### src/rtl/cache_arbiter_pkg.sv
// rtl/cache_arbiter_pkg.sv - shared state/grant types and default widths for the cache arbiter
package arb_types;
    localparam int CACHELINE_W = 256;
    localparam int ADDR_W      = 32;

    typedef enum logic [1:0] {IDLE, SERVE_I, SERVE_D, RELEASE} arb_state_t;
    typedef enum logic [1:0] {GNT_NONE, GNT_I, GNT_D} arb_grant_t;
endpackage

### src/rtl/cache_arbiter_pick.sv
// rtl/cache_arbiter_pick.sv - combinational winner selector; round-robin when CACHE_ARB_ROUND_ROBIN_EN is defined
module arb_pick
    import arb_types::*;
(
    input  logic       i_req,
    input  logic       d_req,
    input  logic       last_grant,
    output arb_grant_t grant
);

`ifndef CACHE_ARB_ROUND_ROBIN_EN
    logic unused_last_grant;
    assign unused_last_grant = last_grant;
`endif

    // last_grant: 1 means the dcache was served last
    always_comb begin
        grant = GNT_NONE;
        if (i_req && d_req) begin
`ifdef CACHE_ARB_ROUND_ROBIN_EN
            grant = last_grant ? GNT_I : GNT_D;
`else
            grant = GNT_D;
`endif
        end else if (d_req) begin
            grant = GNT_D;
        end else if (i_req) begin
            grant = GNT_I;
        end
    end
endmodule

### src/rtl/cache_arbiter.sv
// rtl/cache_arbiter.sv - shares one cacheline adaptor port between icache and dcache (CACHE_ARB_ROUND_ROBIN_EN selects round-robin)
module cache_arbiter #(
    parameter int LINE_W = arb_types::CACHELINE_W,
    parameter int ADDR_W = arb_types::ADDR_W
) (
    input  logic              clk,
    input  logic              rst,
    input  logic              i_read,
    input  logic [ADDR_W-1:0] i_address,
    output logic [LINE_W-1:0] i_rdata,
    output logic              i_resp,
    input  logic              d_read,
    input  logic              d_write,
    input  logic [ADDR_W-1:0] d_address,
    input  logic [LINE_W-1:0] d_wdata,
    output logic [LINE_W-1:0] d_rdata,
    output logic              d_resp,
    output logic              mem_read,
    output logic              mem_write,
    output logic [ADDR_W-1:0] mem_address,
    output logic [LINE_W-1:0] mem_wdata,
    input  logic [LINE_W-1:0] mem_rdata,
    input  logic              mem_resp
);

    arb_types::arb_state_t state_q, state_d;
    arb_types::arb_grant_t grant_q, grant_d, pick;
    logic              mem_read_q, mem_read_d;
    logic              mem_write_q, mem_write_d;
    logic [ADDR_W-1:0] mem_address_q, mem_address_d;
    logic [LINE_W-1:0] mem_wdata_q, mem_wdata_d;
    logic              last_grant;

`ifdef CACHE_ARB_ROUND_ROBIN_EN
    logic last_grant_q, last_grant_d;
    assign last_grant = last_grant_q;
`else
    assign last_grant = 1'b0;
`endif

    arb_pick u_pick (
        .i_req      (i_read),
        .d_req      (d_read | d_write),
        .last_grant (last_grant),
        .grant      (pick)
    );

    always_comb begin
        state_d       = state_q;
        grant_d       = grant_q;
        mem_read_d    = mem_read_q;
        mem_write_d   = mem_write_q;
        mem_address_d = mem_address_q;
        mem_wdata_d   = mem_wdata_q;
`ifdef CACHE_ARB_ROUND_ROBIN_EN
        last_grant_d  = last_grant_q;
`endif
        case (state_q)
            arb_types::IDLE: begin
                if (pick == arb_types::GNT_D) begin
                    state_d       = arb_types::SERVE_D;
                    grant_d       = arb_types::GNT_D;
                    mem_address_d = d_address;
                    mem_wdata_d   = d_wdata;
                    // read+write together is a protocol error; the writeback wins
                    mem_write_d   = d_write;
                    mem_read_d    = ~d_write;
`ifdef CACHE_ARB_ROUND_ROBIN_EN
                    last_grant_d  = 1'b1;
`endif
                end else if (pick == arb_types::GNT_I) begin
                    state_d       = arb_types::SERVE_I;
                    grant_d       = arb_types::GNT_I;
                    mem_address_d = i_address;
                    mem_wdata_d   = '0;
                    mem_write_d   = 1'b0;
                    mem_read_d    = 1'b1;
`ifdef CACHE_ARB_ROUND_ROBIN_EN
                    last_grant_d  = 1'b0;
`endif
                end
            end
            arb_types::SERVE_I, arb_types::SERVE_D: begin
                if (mem_resp) begin
                    state_d     = arb_types::RELEASE;
                    grant_d     = arb_types::GNT_NONE;
                    mem_read_d  = 1'b0;
                    mem_write_d = 1'b0;
                end
            end
            arb_types::RELEASE: state_d = arb_types::IDLE;
            default:            state_d = arb_types::IDLE;
        endcase
    end

    always_ff @(posedge clk or negedge rst) begin
        if (!rst) begin
            state_q       <= arb_types::IDLE;
            grant_q       <= arb_types::GNT_NONE;
            mem_read_q    <= 1'b0;
            mem_write_q   <= 1'b0;
            mem_address_q <= '0;
            mem_wdata_q   <= '0;
        end else begin
            state_q       <= state_d;
            grant_q       <= grant_d;
            mem_read_q    <= mem_read_d;
            mem_write_q   <= mem_write_d;
            mem_address_q <= mem_address_d;
            mem_wdata_q   <= mem_wdata_d;
        end
    end

`ifdef CACHE_ARB_ROUND_ROBIN_EN
    always_ff @(posedge clk or negedge rst) begin
        if (!rst) last_grant_q <= 1'b0;
        else      last_grant_q <= last_grant_d;
    end
`endif

    // grant is GNT_NONE outside SERVE_x, so stray responses never reach a cache
    assign i_resp      = mem_resp && (grant_q == arb_types::GNT_I);
    assign d_resp      = mem_resp && (grant_q == arb_types::GNT_D);
    assign i_rdata     = mem_rdata;
    assign d_rdata     = mem_rdata;
    assign mem_read    = mem_read_q;
    assign mem_write   = mem_write_q;
    assign mem_address = mem_address_q;
    assign mem_wdata   = mem_wdata_q;
endmodule

### config.mk
export PLATFORM = ihp-sg13g2
export DESIGN_NAME = cache_arbiter
export DESIGN_NICKNAME = d
export VERILOG_FILES = /design/src/rtl/cache_arbiter_pkg.sv /design/src/rtl/cache_arbiter_pick.sv /design/src/rtl/cache_arbiter.sv
export SDC_FILE = /design/constraint.sdc
export NUM_CORES = 1
export LEC_CHECK = 0
export BUFFER_PORTS_ARGS = -buffer_cell sg13g2_buf_4
export CELL_PAD_IN_SITES_DETAIL_PLACEMENT = 2
export CELL_PAD_IN_SITES_GLOBAL_PLACEMENT = 2
export CORE_AREA = 20 20 459 462
export DETAILED_ROUTE_END_ITERATION = 16
export DIE_AREA = 0 0 479 482
export PLACE_DENSITY_LB_ADDON = 0.05
export SYNTH_ARGS = -nofsm -noshare
export SYNTH_HDL_FRONTEND = slang
export SYNTH_HIERARCHICAL = 1
export SYNTH_SLANG_ARGS = --single-unit
### constraint.sdc
create_clock -name clk -period 3.27 [get_ports clk]
set_input_delay 0.4905 -clock clk [delete_from_list [all_inputs] [get_ports clk]]
set_output_delay 0.4905 -clock clk [all_outputs]
set_load 0.005 [all_outputs]
### ihp-sg13g2_excerpts/config.mk
# From ihp-sg13g2/config.mk (excerpt)
# The design's config.mk overrides what is set with ?=.
export DONT_USE_CELLS += \
sg13g2_lgcp_1 \
sg13g2_sighold \
sg13g2_slgcp_1 \
sg13g2_dfrbp_2
export IO_PLACER_V ?= Metal2
export IO_PLACER_H ?= Metal3
export MIN_ROUTING_LAYER    ?= Metal2
export MAX_ROUTING_LAYER    ?= Metal5
### ihp-sg13g2_excerpts/tech.lef
# From ihp-sg13g2/lef/sg13g2_tech.lef (excerpt)
LAYER Metal1
  TYPE ROUTING ;
  DIRECTION HORIZONTAL ;
  PITCH 0.42 ;
  WIDTH 0.16 ;
END Metal1
LAYER Metal2
  TYPE ROUTING ;
  DIRECTION VERTICAL ;
  PITCH 0.48 ;
  WIDTH 0.20 ;
END Metal2
LAYER Metal3
  TYPE ROUTING ;
  DIRECTION HORIZONTAL ;
  PITCH 0.42 ;
  WIDTH 0.20 ;
END Metal3
LAYER Metal4
  TYPE ROUTING ;
  DIRECTION VERTICAL ;
  PITCH 0.48 ;
  WIDTH 0.20 ;
END Metal4
LAYER Metal5
  TYPE ROUTING ;
  DIRECTION HORIZONTAL ;
  PITCH 0.42 ;
  WIDTH 0.20 ;
END Metal5
# From ihp-sg13g2/lef/sg13g2_stdcell.lef (excerpt)
SITE CoreSite
  CLASS CORE ;
  SIZE 0.48 BY 3.78 ;
END CoreSite
### ihp-sg13g2_excerpts/setRC.tcl
# From ihp-sg13g2/setRC.tcl (excerpt)
# kohm/um and pF/um, for estimates until the routed wires are extracted.
set_layer_rc -layer Metal2 -resistance 2.53519E-03 -capacitance 1.69121E-04
set_layer_rc -layer Metal3 -resistance 1.54329E-03 -capacitance 1.82832E-04
set_layer_rc -layer Metal4 -resistance 6.31424E-04 -capacitance 1.66454E-04
set_layer_rc -layer Metal5 -resistance 6.84051E-04 -capacitance 8.57431E-05
set_wire_rc -signal -resistance 2.07259E-03 -capacitance 1.73072E-04
set_wire_rc -clock -resistance 2.48603E-03 -capacitance 1.44812E-04
### ihp-sg13g2_excerpts/cells.lib
/* An excerpt, not the whole library; the values are those that the flow read. Cells: for some kinds
   of gate, the type with the most total area after synthesis of the first run. It also covers part
   of the worst setup path after synthesis of the first run. Delay tables are given for some arcs of
   that path. The other tables are samples, cut to their first index points. Other cells, attributes
   and tables are omitted. */
/* ihp-sg13g2/lib/sg13g2_stdcell_typ_1p20V_25C.lib */
library (sg13g2_stdcell_typ_1p20V_25C) {
  delay_model : table_lookup;
  capacitive_load_unit (1,pf);
  leakage_power_unit : "1pW";
  time_unit : "1ns";
  voltage_unit : "1V";
  nom_temperature : 25;
  nom_voltage : 1.2;
  operating_conditions (sg13g2_stdcell_typ_1p20V_25C) {
    process : 1;
    temperature : 25;
    voltage : 1.2;
  }
  power_lut_template (POWER_7x7ds1) {
    variable_1 : input_transition_time;
    variable_2 : total_output_net_capacitance;
  }
  lu_table_template (TIMING_DELAY_7x7ds1) {
    variable_1 : input_net_transition;
    variable_2 : total_output_net_capacitance;
  }
  power_lut_template (passive_POWER_7x1ds1) {
    variable_1 : input_transition_time;
  }
  cell (sg13g2_a22oi_1) {
    area : 10.8486;
    cell_leakage_power : 138.865;
    pin (Y) {
      direction : "output";
      function : "!((A1*A2)+(B1*B2))";
      max_capacitance : 0.3;
    }
    pin (A1) {
      direction : "input";
      capacitance : 0.00310361;
    }
    pin (A2) {
      direction : "input";
      capacitance : 0.00309569;
    }
    pin (B1) {
      direction : "input";
      capacitance : 0.00303787;
    }
    pin (B2) {
      direction : "input";
      capacitance : 0.00301539;
    }
  }
  cell (sg13g2_buf_1) {
    area : 7.2576;
    cell_leakage_power : 110.317;
    pin (X) {
      direction : "output";
      function : "A";
      max_capacitance : 0.3;
      internal_power () {
        related_pin : "A";
        rise_power (POWER_7x7ds1) {
          index_1 ("0.0186, 0.0966, 0.174");
          index_2 ("0.001, 0.0234, 0.039");
          values ( \
            "0.00571442, 0.00612442, 0.00611389", \
            "0.00544305, 0.00577911, 0.00585591", \
            "0.00548104, 0.00572757, 0.00573619" \
          );
        }
      }
    }
    pin (A) {
      direction : "input";
      capacitance : 0.00226339;
    }
  }
  cell (sg13g2_buf_16) {
    area : 45.36;
    pin (X) {
      direction : "output";
      function : "A";
      max_capacitance : 4.8;
      timing () {
        related_pin : "A";
        timing_sense : positive_unate;
        timing_type : combinational;
        cell_rise (TIMING_DELAY_7x7ds1) {
          index_1 ("0.0186, 0.0966, 0.174, 0.3294, 0.6408, 1.263, 2.5074");
          index_2 ("0.001, 0.3744, 0.624, 1.0368, 1.728, 2.88, 4.8");
          values ( \
            "0.0559696, 0.129942, 0.174003, 0.246122, 0.366899, 0.567565, 0.901839", \
            "0.09361, 0.168776, 0.212744, 0.284899, 0.405533, 0.606663, 0.940961", \
            "0.118026, 0.195208, 0.238981, 0.311206, 0.431669, 0.632459, 0.966917", \
            "0.153532, 0.234971, 0.278392, 0.350112, 0.470125, 0.670778, 1.00496", \
            "0.20233, 0.294003, 0.336776, 0.408536, 0.527923, 0.72739, 1.06152", \
            "0.267844, 0.375442, 0.419163, 0.490642, 0.60992, 0.808407, 1.14129", \
            "0.357741, 0.487835, 0.534002, 0.609052, 0.728364, 0.926306, 1.25873" \
          );
        }
      }
    }
    pin (A) {
      direction : "input";
      capacitance : 0.0170499;
    }
  }
  cell (sg13g2_dfrbpq_1) {
    area : 48.9888;
    cell_leakage_power : 510.516;
    pin (Q) {
      direction : "output";
      function : "IQ";
      max_capacitance : 0.3;
    }
    pin (CLK) {
      direction : "input";
      capacitance : 0.00276968;
      internal_power () {
        rise_power (passive_POWER_7x1ds1) {
          index_1 ("0.0186, 0.0966, 0.174");
          values ( \
            "0.0110468, 0.0106605, 0.0106869" \
          );
        }
      }
    }
    pin (D) {
      direction : "input";
      capacitance : 0.00141962;
    }
    pin (RESET_B) {
      direction : "input";
      capacitance : 0.00508666;
    }
    ff (IQ,IQN) {
      clear : "RESET_B'";
      clocked_on : "CLK";
      next_state : "D";
    }
  }
  cell (sg13g2_inv_1) {
    area : 5.4432;
    cell_leakage_power : 63.0032;
    pin (Y) {
      direction : "output";
      function : "!(A)";
      max_capacitance : 0.3;
    }
    pin (A) {
      direction : "input";
      capacitance : 0.00286745;
    }
  }
  cell (sg13g2_nor2b_2) {
    area : 12.7008;
    pin (Y) {
      direction : "output";
      function : "!(A+!B_N)";
      max_capacitance : 0.6;
      timing () {
        related_pin : "B_N";
        timing_sense : positive_unate;
        timing_type : combinational;
        cell_fall (TIMING_DELAY_7x7ds1) {
          index_1 ("0.0186, 0.0966, 0.174, 0.3294, 0.6408, 1.263, 2.5074");
          index_2 ("0.001, 0.0468, 0.078, 0.1296, 0.216, 0.36, 0.6");
          values ( \
            "0.0700496, 0.129777, 0.165906, 0.225027, 0.323606, 0.48757, 0.760409", \
            "0.10684, 0.167617, 0.203814, 0.262942, 0.361491, 0.525297, 0.798196", \
            "0.131482, 0.193655, 0.229943, 0.288948, 0.387458, 0.551188, 0.823979", \
            "0.167015, 0.232196, 0.268586, 0.327501, 0.425947, 0.58955, 0.86224", \
            "0.215332, 0.287361, 0.323522, 0.382323, 0.480558, 0.643812, 0.916196", \
            "0.274089, 0.357559, 0.395418, 0.454866, 0.552959, 0.715062, 0.986886", \
            "0.34411, 0.448151, 0.490401, 0.55192, 0.649445, 0.813403, 1.08365" \
          );
        }
      }
    }
    pin (A) {
      direction : "input";
      capacitance : 0.00567165;
    }
    pin (B_N) {
      direction : "input";
      capacitance : 0.00268047;
    }
  }
  cell (sg13g2_or2_1) {
    area : 9.072;
    pin (X) {
      direction : "output";
      function : "(A+B)";
      max_capacitance : 0.3;
      timing () {
        related_pin : "A";
        timing_sense : positive_unate;
        timing_type : combinational;
        cell_fall (TIMING_DELAY_7x7ds1) {
          index_1 ("0.0186, 0.0966, 0.174, 0.3294, 0.6408, 1.263, 2.5074");
          index_2 ("0.001, 0.0234, 0.039, 0.0648, 0.108, 0.18, 0.3");
          values ( \
            "0.0927283, 0.157376, 0.193404, 0.251186, 0.347438, 0.507274, 0.773598", \
            "0.122088, 0.187558, 0.223618, 0.281505, 0.377676, 0.537585, 0.803749", \
            "0.142595, 0.209748, 0.246085, 0.304107, 0.400403, 0.56034, 0.826462", \
            "0.172335, 0.242905, 0.279786, 0.338107, 0.434607, 0.594686, 0.861024", \
            "0.213307, 0.291009, 0.328787, 0.387454, 0.484162, 0.64445, 0.910705", \
            "0.26711, 0.357022, 0.396859, 0.456482, 0.553222, 0.713341, 0.979829", \
            "0.336375, 0.446058, 0.490839, 0.553883, 0.653295, 0.813734, 1.08136" \
          );
        }
      }
    }
    pin (A) {
      direction : "input";
      capacitance : 0.00246875;
    }
    pin (B) {
      direction : "input";
      capacitance : 0.00229712;
    }
  }
}
# The excerpt's cells in the synthesized netlist of the first run
# cell n area_um2
set synth_cells_by_type {}
lappend synth_cells_by_type {dfrbpq_1 294 14402.7}
lappend synth_cells_by_type {buf_1 513 3723.1}
lappend synth_cells_by_type {a22oi_1 257 2788.1}
lappend synth_cells_by_type {inv_1 260 1415.2}
lappend synth_cells_by_type {buf_16 7 317.5}
lappend synth_cells_by_type {nor2b_2 2 25.4}
lappend synth_cells_by_type {or2_1 1 9.1}
lappend synth_cells_by_type {{other types (18)} 151 2714.3}
lappend synth_cells_by_type {{all cells} 1485 25395.5}

# Cell delays on the worst setup path before layout of the first run
# OpenSTA, ideal clock, no wires.
dict set report synth_launch {
  path_type {input to register}
  input_arrival_ns 0.4905
}
# cell arc edge_in_out in_slew_ns fanout output_load_pF cell_delay_ns
set synth_arcs {}
lappend synth_arcs {or2_1 {A -> X} {fall -> fall} 0.0000 2 0.0078 0.1052}
lappend synth_arcs {buf_1 {A -> X} {fall -> fall} 0.0414 5 0.0139 0.0943}
lappend synth_arcs {nor2b_2 {B_N -> Y} {fall -> fall} 0.0524 4 0.0114 0.0996}
lappend synth_arcs {o21ai_1 {A1 -> Y} {fall -> rise} 0.0402 1 0.0039 0.0949}
lappend synth_arcs {buf_4 {A -> X} {rise -> rise} 0.0763 3 0.0520 0.1438}
lappend synth_arcs {buf_16 {A -> X} {rise -> rise} 0.0689 10 0.1216 0.1044}
lappend synth_arcs {buf_16 {A -> X} {rise -> rise} 0.0456 10 0.0510 0.0790}
lappend synth_arcs {mux2_1 {S -> X} {rise -> fall} 0.0278 1 0.0014 0.1438}
dict set report synth_path_end {
  arrival_time_ns 1.3554
  required_ns 3.1482
  setup_slack_ns 1.7929
}

==> metrics, run 1 <==
Final Power 16.07 mW; GRT overflow 0; hold wc startpoint mem_wdata[158]; Routed WL 106600 um; Static Leak 10210 nW; pin count of the biggest net entering global routing 9; CTS resizes 0; Hold Crit Endpoint mem_wdata[158]; Slew @ Worst Pin 0.3153 ns; fillers 14030; IO Count 1386; P_int 11.95 mW; status completed; worst-case clock skew 0.01265 ns; tap cell count 0; Worst setup SP type input pin; Slew Limit Headroom 87.43%; Metal3 routed WL 61840 um; worst setup path class input pin to flop; CP dominant cell by count buf_1; Max Fclk 516.2 MHz; Clock Latency Late Sink 0.30 ns; clock-pin slew on the worst setup and hold paths 0.03 ns; Syn Inst Count 1484; initial antenna violation count 0; core area 192400 um2; die height 482 um; Cell Chain, Critical Path buf_4, or2_1, nor2b_2, nor2b_2, o21ai_1, buf_8, buf_2, buf_1, buf_1, buf_1, a22oi_1, inv_1; sw frac 25.58%; chip width 479 um; area of the mapped netlist 25400 um2; Final #Nets 2301; number of global-route vias before repair 12530; CTS tree done; Tcrit/Tclk final 59.24%; RSZ-0062 raised after global routing no; Logic pwr share 29.1%; post-CTS setup buffer count 0; Max VDD drop 6.262 mV; Seq pwr share 49.4%; fin worst setup slack 1.333 ns; R2R Setup Slk 1.64 ns; switching power 4.110 mW; IO Port Bufs 617; Post-Syn Nets 2066; area delta synth->final 27.46%; CP arrival 2.11 ns; Mapped Avg Cell Area 17.11 um2; worst-path fanout max 8; num rows 116; RR Endpoint mem_wdata[11]; crit path time final 1.937 ns; DIE AREA 230900 um2; maximum clock path buffer count 3; CP delay by family, top buffers and inverters; starting density of the core 13.20%; Post-CTS Hold Buffers 0; dpl cell area 30140 um2; final hold vios 0; Worst Hold Class flop to flop; post-place setup slack 0.9871 ns; Setup TNS Final 0 ns; Starting DRT DRC Count 305; detailed placer's ending HPWL 91320 um; P per Cell Area 496.4 nW/um2; Final Util 16.83%; CTS Sinks 294; drt wl/cell 61.91 um; clock tree root buffer cell buf_16; setup violators final 0; Avg Vias per Cell 6.020; clock power share 21.5%; CP max-delay cell buf_1; Synth warnings 4; Crit path largest cell delay 0.23 ns; reg2reg start state_q[1]; Final GP Congestion 0.5833; number of routed nets with antenna violations 0; first-pass GRT wire length 138500 um; Metal4 wire len 154 um; residual DRC count 0; Non-Filler Instances 1722; max cap viols 0; max-fanout violation count 0; Hold Worst Slack 0.3166 ns; hold path cells 2; Crit. End Element flop; CP bufs+invs 7; CTS H-tree lvls 3; Via Count 10370; share of layout cells above drive strength 1 39.49%; GRT Resource Usage Total 5.871%; Slew Viols, Final 0; worst endpoint required time 3.44 ns; drt pass-1 iters 4; reg2reg path depth 7; ant diodes 0; Metal2 Wirelength 44600 um; DP Cell Count 1671; final instance area 32370 um2; Num CTS Buffers 46
## worst max path at each step
stage	startpoint	to	slack (ns)	depth (start not counted)
floorplan	d_read	mem_address[12]	1.79	8
global placement	d_write	mem_wdata[142]	1.02	11
detailed placement	d_write	mem_wdata[140]	0.99	11
CTS	d_write	mem_wdata[140]	1.37	11
global route	d_write	mem_wdata[140]	1.22	11
finish	d_write	mem_wdata[11]	1.33	12
## power by group through the flow
stage          combinational [mW]  clock (mW)  sequential, mW
2_1_floorplan                2.06           0            7.76
3_3_place_gp                 4.91           0            8.06
3_5_place_dp                 4.93           0            8.01
4_1_cts                      4.92        3.56            8.00
5_1_grt                      5.28        3.71            8.13
6_report                     4.67        3.45            7.95
## metal layers
metal | vias to the layer above | share of wire, % | global-route usage (%)
Metal2 | 5269 | 42 | 10.81
Metal3 | 74 | 58 | 12.36
Metal5 | - | 0 | 0
Metal4 | 0 | 0.14 | 0.05980
Metal1 | 5023 | - | -
## placed cells by master, fill, tap and decap left out, types with 4 or more instances in the layout
cell type  count
mux2_1        64
nand2b_1       5
o21ai_1        5
buf_16        49
inv_1        262
dfrbpq_1     294
buf_1        138
a22oi_1      257
nand2_1        4
buf_2          9
buf_4        618
## area by class of cell
type	instances	area (um2)	area share, %
timing repair buffer	766	10080	31.13
clock buffer	49	2223	6.866
sequential	294	14400	44.49
inverter	260	1415	4.372
clock inverter	2	10.89	0.03363
multi-input combinational	351	4244	13.11
## sequential cells by signal, summed over array words and instances, names as in the netlist
signal	count
state_q	2
mem_address	32
mem_wdata	256
mem_read	1
grant_q	2
mem_write	1
## tightest hold or removal path, delay by kind of cell (launching register included)
family,cells,cell delay (ns)
buffers and inverters,1,0.03
AOI/OAI and AO/OA,1,0.08
DFF,1,0.18
No activity file was read; power rests on OpenSTA's default activity.
==> run 2, diff against run 1 <==
--- a/config.mk
+++ b/config.mk
@@ -5,12 +5,13 @@
 export SDC_FILE = /design/constraint.sdc
 export NUM_CORES = 1
 export LEC_CHECK = 0
+export ABC_AREA = 1
 export BUFFER_PORTS_ARGS = -buffer_cell sg13g2_buf_4
 export CELL_PAD_IN_SITES_DETAIL_PLACEMENT = 2
 export CELL_PAD_IN_SITES_GLOBAL_PLACEMENT = 2
-export CORE_AREA = 20 20 459 462
+export CORE_AREA = 20 20 454 457
 export DETAILED_ROUTE_END_ITERATION = 16
-export DIE_AREA = 0 0 479 482
+export DIE_AREA = 0 0 474 477
 export PLACE_DENSITY_LB_ADDON = 0.05
 export SYNTH_ARGS = -nofsm -noshare
 export SYNTH_HDL_FRONTEND = slang
==> constraint.sdc (replaced) <==
create_clock -name clk -period 2 [get_ports clk]
set_input_delay 0.3 -clock clk [delete_from_list [all_inputs] [get_ports clk]]
set_output_delay 0.3 -clock clk [all_outputs]
set_load 0.005 [all_outputs]
==> run 2 against run 1 <==
  * Sequential share of layout area is 2.3 points lower
  * Sequential power is 62% higher
  * Hold slack worse by 0.13 ns
  * Combinational power is 61% higher
  * Via count is 14% higher
  * Register-to-register slack worse by 0.90 ns
  * Die area is 2.1% lower
  * Non-clock buffer count is 23 higher
  * Cell area is 5.5% higher
  * Critical endpoint is now mem_wdata[126]
==> metrics, run 2 <==
status completed; Final #Nets 2652 (+15%); DP Cell Count 2022 (+21%); Worst setup SP type input pin; Max Fclk 711.8 MHz; crit path time final 1.405 ns; number of routed nets with antenna violations 0 (unchanged); CP arrival 1.56 ns (-0.55 ns); commonest non-fill, non-tap cell in the layout buf_4; area of the mapped netlist 25950 um2 (+2.2%); Syn Inst Count 1817 (+22%); initial antenna violation count 0 (unchanged); detailed placer's ending HPWL 91530 um (+0.23%); chip width 474 um (-1.0%); Static Leak 9737 nW (-4.6%); RSZ-0062 raised after global routing no; first-pass GRT wire length 142100 um (+2.6%); number of global-route vias before repair 13990 (+12%); Synth warnings 4 (unchanged); share of layout cells above drive strength 1 34.89% (-4.6 points); drt pass-1 iters 4 (unchanged); clock tree root buffer cell buf_16; num rows 114 (-1.7%); Slew Viols, Final 0 (unchanged); setup violators final 0 (unchanged); ant diodes 0 (unchanged); Routed WL 107300 um (+0.62%); final hold vios 0 (unchanged); Non-Filler Instances 2072 (+20%); starting density of the core 13.89% (+0.69 points); core area 186800 um2 (-2.9%); fillers 13700 (-2.3%); IO Count 1386 (unchanged); Final GP Congestion 0.5425 (-7.0%); max reg flops 256 (unchanged); Max VDD drop 13.54 mV (+120%); max cap viols 0 (unchanged); worst endpoint required time 2.16 ns (-1.28 ns); GRT overflow 0 (unchanged); IO Port Bufs 617 (unchanged); DIE AREA 226100 um2 (-2.1%); CTS Sinks 294 (unchanged); Hold Worst Slack 0.1878 ns (-0.1289 ns); most frequent cells in the layout 628 x buf_4, 320 x o21ai_1, 298 x nand2_1, 294 x dfrbpq_1, 264 x inv_1; die height 477 um (-1.0%); area delta synth->final 31.60%; Mapped Avg Cell Area 14.28 um2 (-17%); pin count of the biggest net entering global routing 9 (unchanged); CTS H-tree lvls 3 (unchanged); Clock Latency Late Sink 0.29 ns (about the same); tap cell count 0 (unchanged); residual DRC count 0 (unchanged); worst setup path class input pin to flop; Num CTS Buffers 46 (unchanged); P per Cell Area 762.7 nW/um2 (+54%); Post-CTS Hold Buffers 0 (unchanged); CTS resizes 0 (unchanged); Setup TNS Final 0 ns (unchanged); clock-pin slew on the worst setup and hold paths 0.03 ns (about the same); GRT Resource Usage Total 5.962% (+0.091 points); Slew @ Worst Pin 0.3099 ns (-0.005378 ns); worst-case clock skew 0.005091 ns (-0.007559 ns); Post-Syn Nets 2399 (+16%); max-fanout violation count 0 (unchanged); post-CTS setup buffer count 0 (unchanged); Crit. End Element flop; Slew Limit Headroom 87.64% (+0.21 points); drt wl/cell 51.77 um (-16%); Avg Vias per Cell 5.692 (-5.5%); Via Count 11790 (+14%); CTS tree done; Tcrit/Tclk final 70.24%; maximum clock path buffer count 3 (unchanged); worst-path fanout max 8 (unchanged); Starting DRT DRC Count 336 (+10%); Worst Hold Class input pin to flop
[run 2: cell types whose count changed in the layout (fill, tap and decap cells not counted), sizes merged, moves of 3 or more]
cell    change
nor2b       -3
a22oi     -257
inv         +5
nand2     +297
nand2b     +28
o21ai     +315
buf        +23
nor2        +5
mux2       -64
[run 2: final cells by class]
| class | count | area, um2 | area share [%] |
|---|---|---|---|
| clock inverters | 1 | 7.258 | 0.02126 |
| flip-flops and latches | 294 | 14400 | 42.18 |
| multi-input cells | 673 | 5581 | 16.35 |
| clock buffers | 49 | 2223 | 6.509 |
| repair buffers | 789 | 10480 | 30.69 |
| inverters | 266 | 1452 | 4.251 |
[run 2: worst paths after layout]
path                          startpoint             end  slack [ns]  cells past startpoint
max                              d_write  mem_wdata[126]        0.60                     12
min                           d_wdata[7]    mem_wdata[7]        0.19                      3
max reg2reg                   state_q[0]  mem_wdata[107]        0.74                      9
min reg2reg                mem_wdata[53]   mem_wdata[53]        0.29                      2
max in group asynchronous            rst   mem_wdata[38]        1.03                      4
min in group asynchronous            rst  mem_wdata[243]        0.35                      2
[run 2: critical path, cell delays in order]
cell and delay, ns:
buf_4 0.06, inv_1 0.05, nand2b_1 0.12, nor2_2 0.10, xor2_1 0.07, nand2_1 0.09, buf_8 0.12, buf_1 0.19
buf_4 0.16, buf_1 0.16, nand2_1 0.09, o21ai_1 0.05
[run 2: per-layer routing]
| layer | wire [um] | GRT usage (%) | up-vias |
|---|---|---|---|
| Metal1 | - | - | 5789 |
| Metal2 | 49680 | 12.20 | 5815 |
| Metal3 | 55610 | 11.23 | 181 |
| Metal4 | 1377 | 0.3351 | 8 |
| Metal5 | 595 | 0.1246 | - |
[run 2: per-stage QoR]
step	instance area [um2]	util, %	power, mW	worst slack (ns)
final	34150	18.28	26.04	0.5951
after global routing	34150	18.28	27.69	0.4723
after CTS	34150	18.28	26.68	0.6103
after detailed placement	31920	17.09	20.91	0.2427
after global placement	31910	17.08	20.88	0.2497
after floorplan	25950	-	15.14	0.8251
[run 2: report_power, final]
part	internal, mW	total [mW]	switching (mW)
logic	3.91	7.51	3.60
clock network	3.57	5.61	2.03
registers	11.9	12.9	1.07
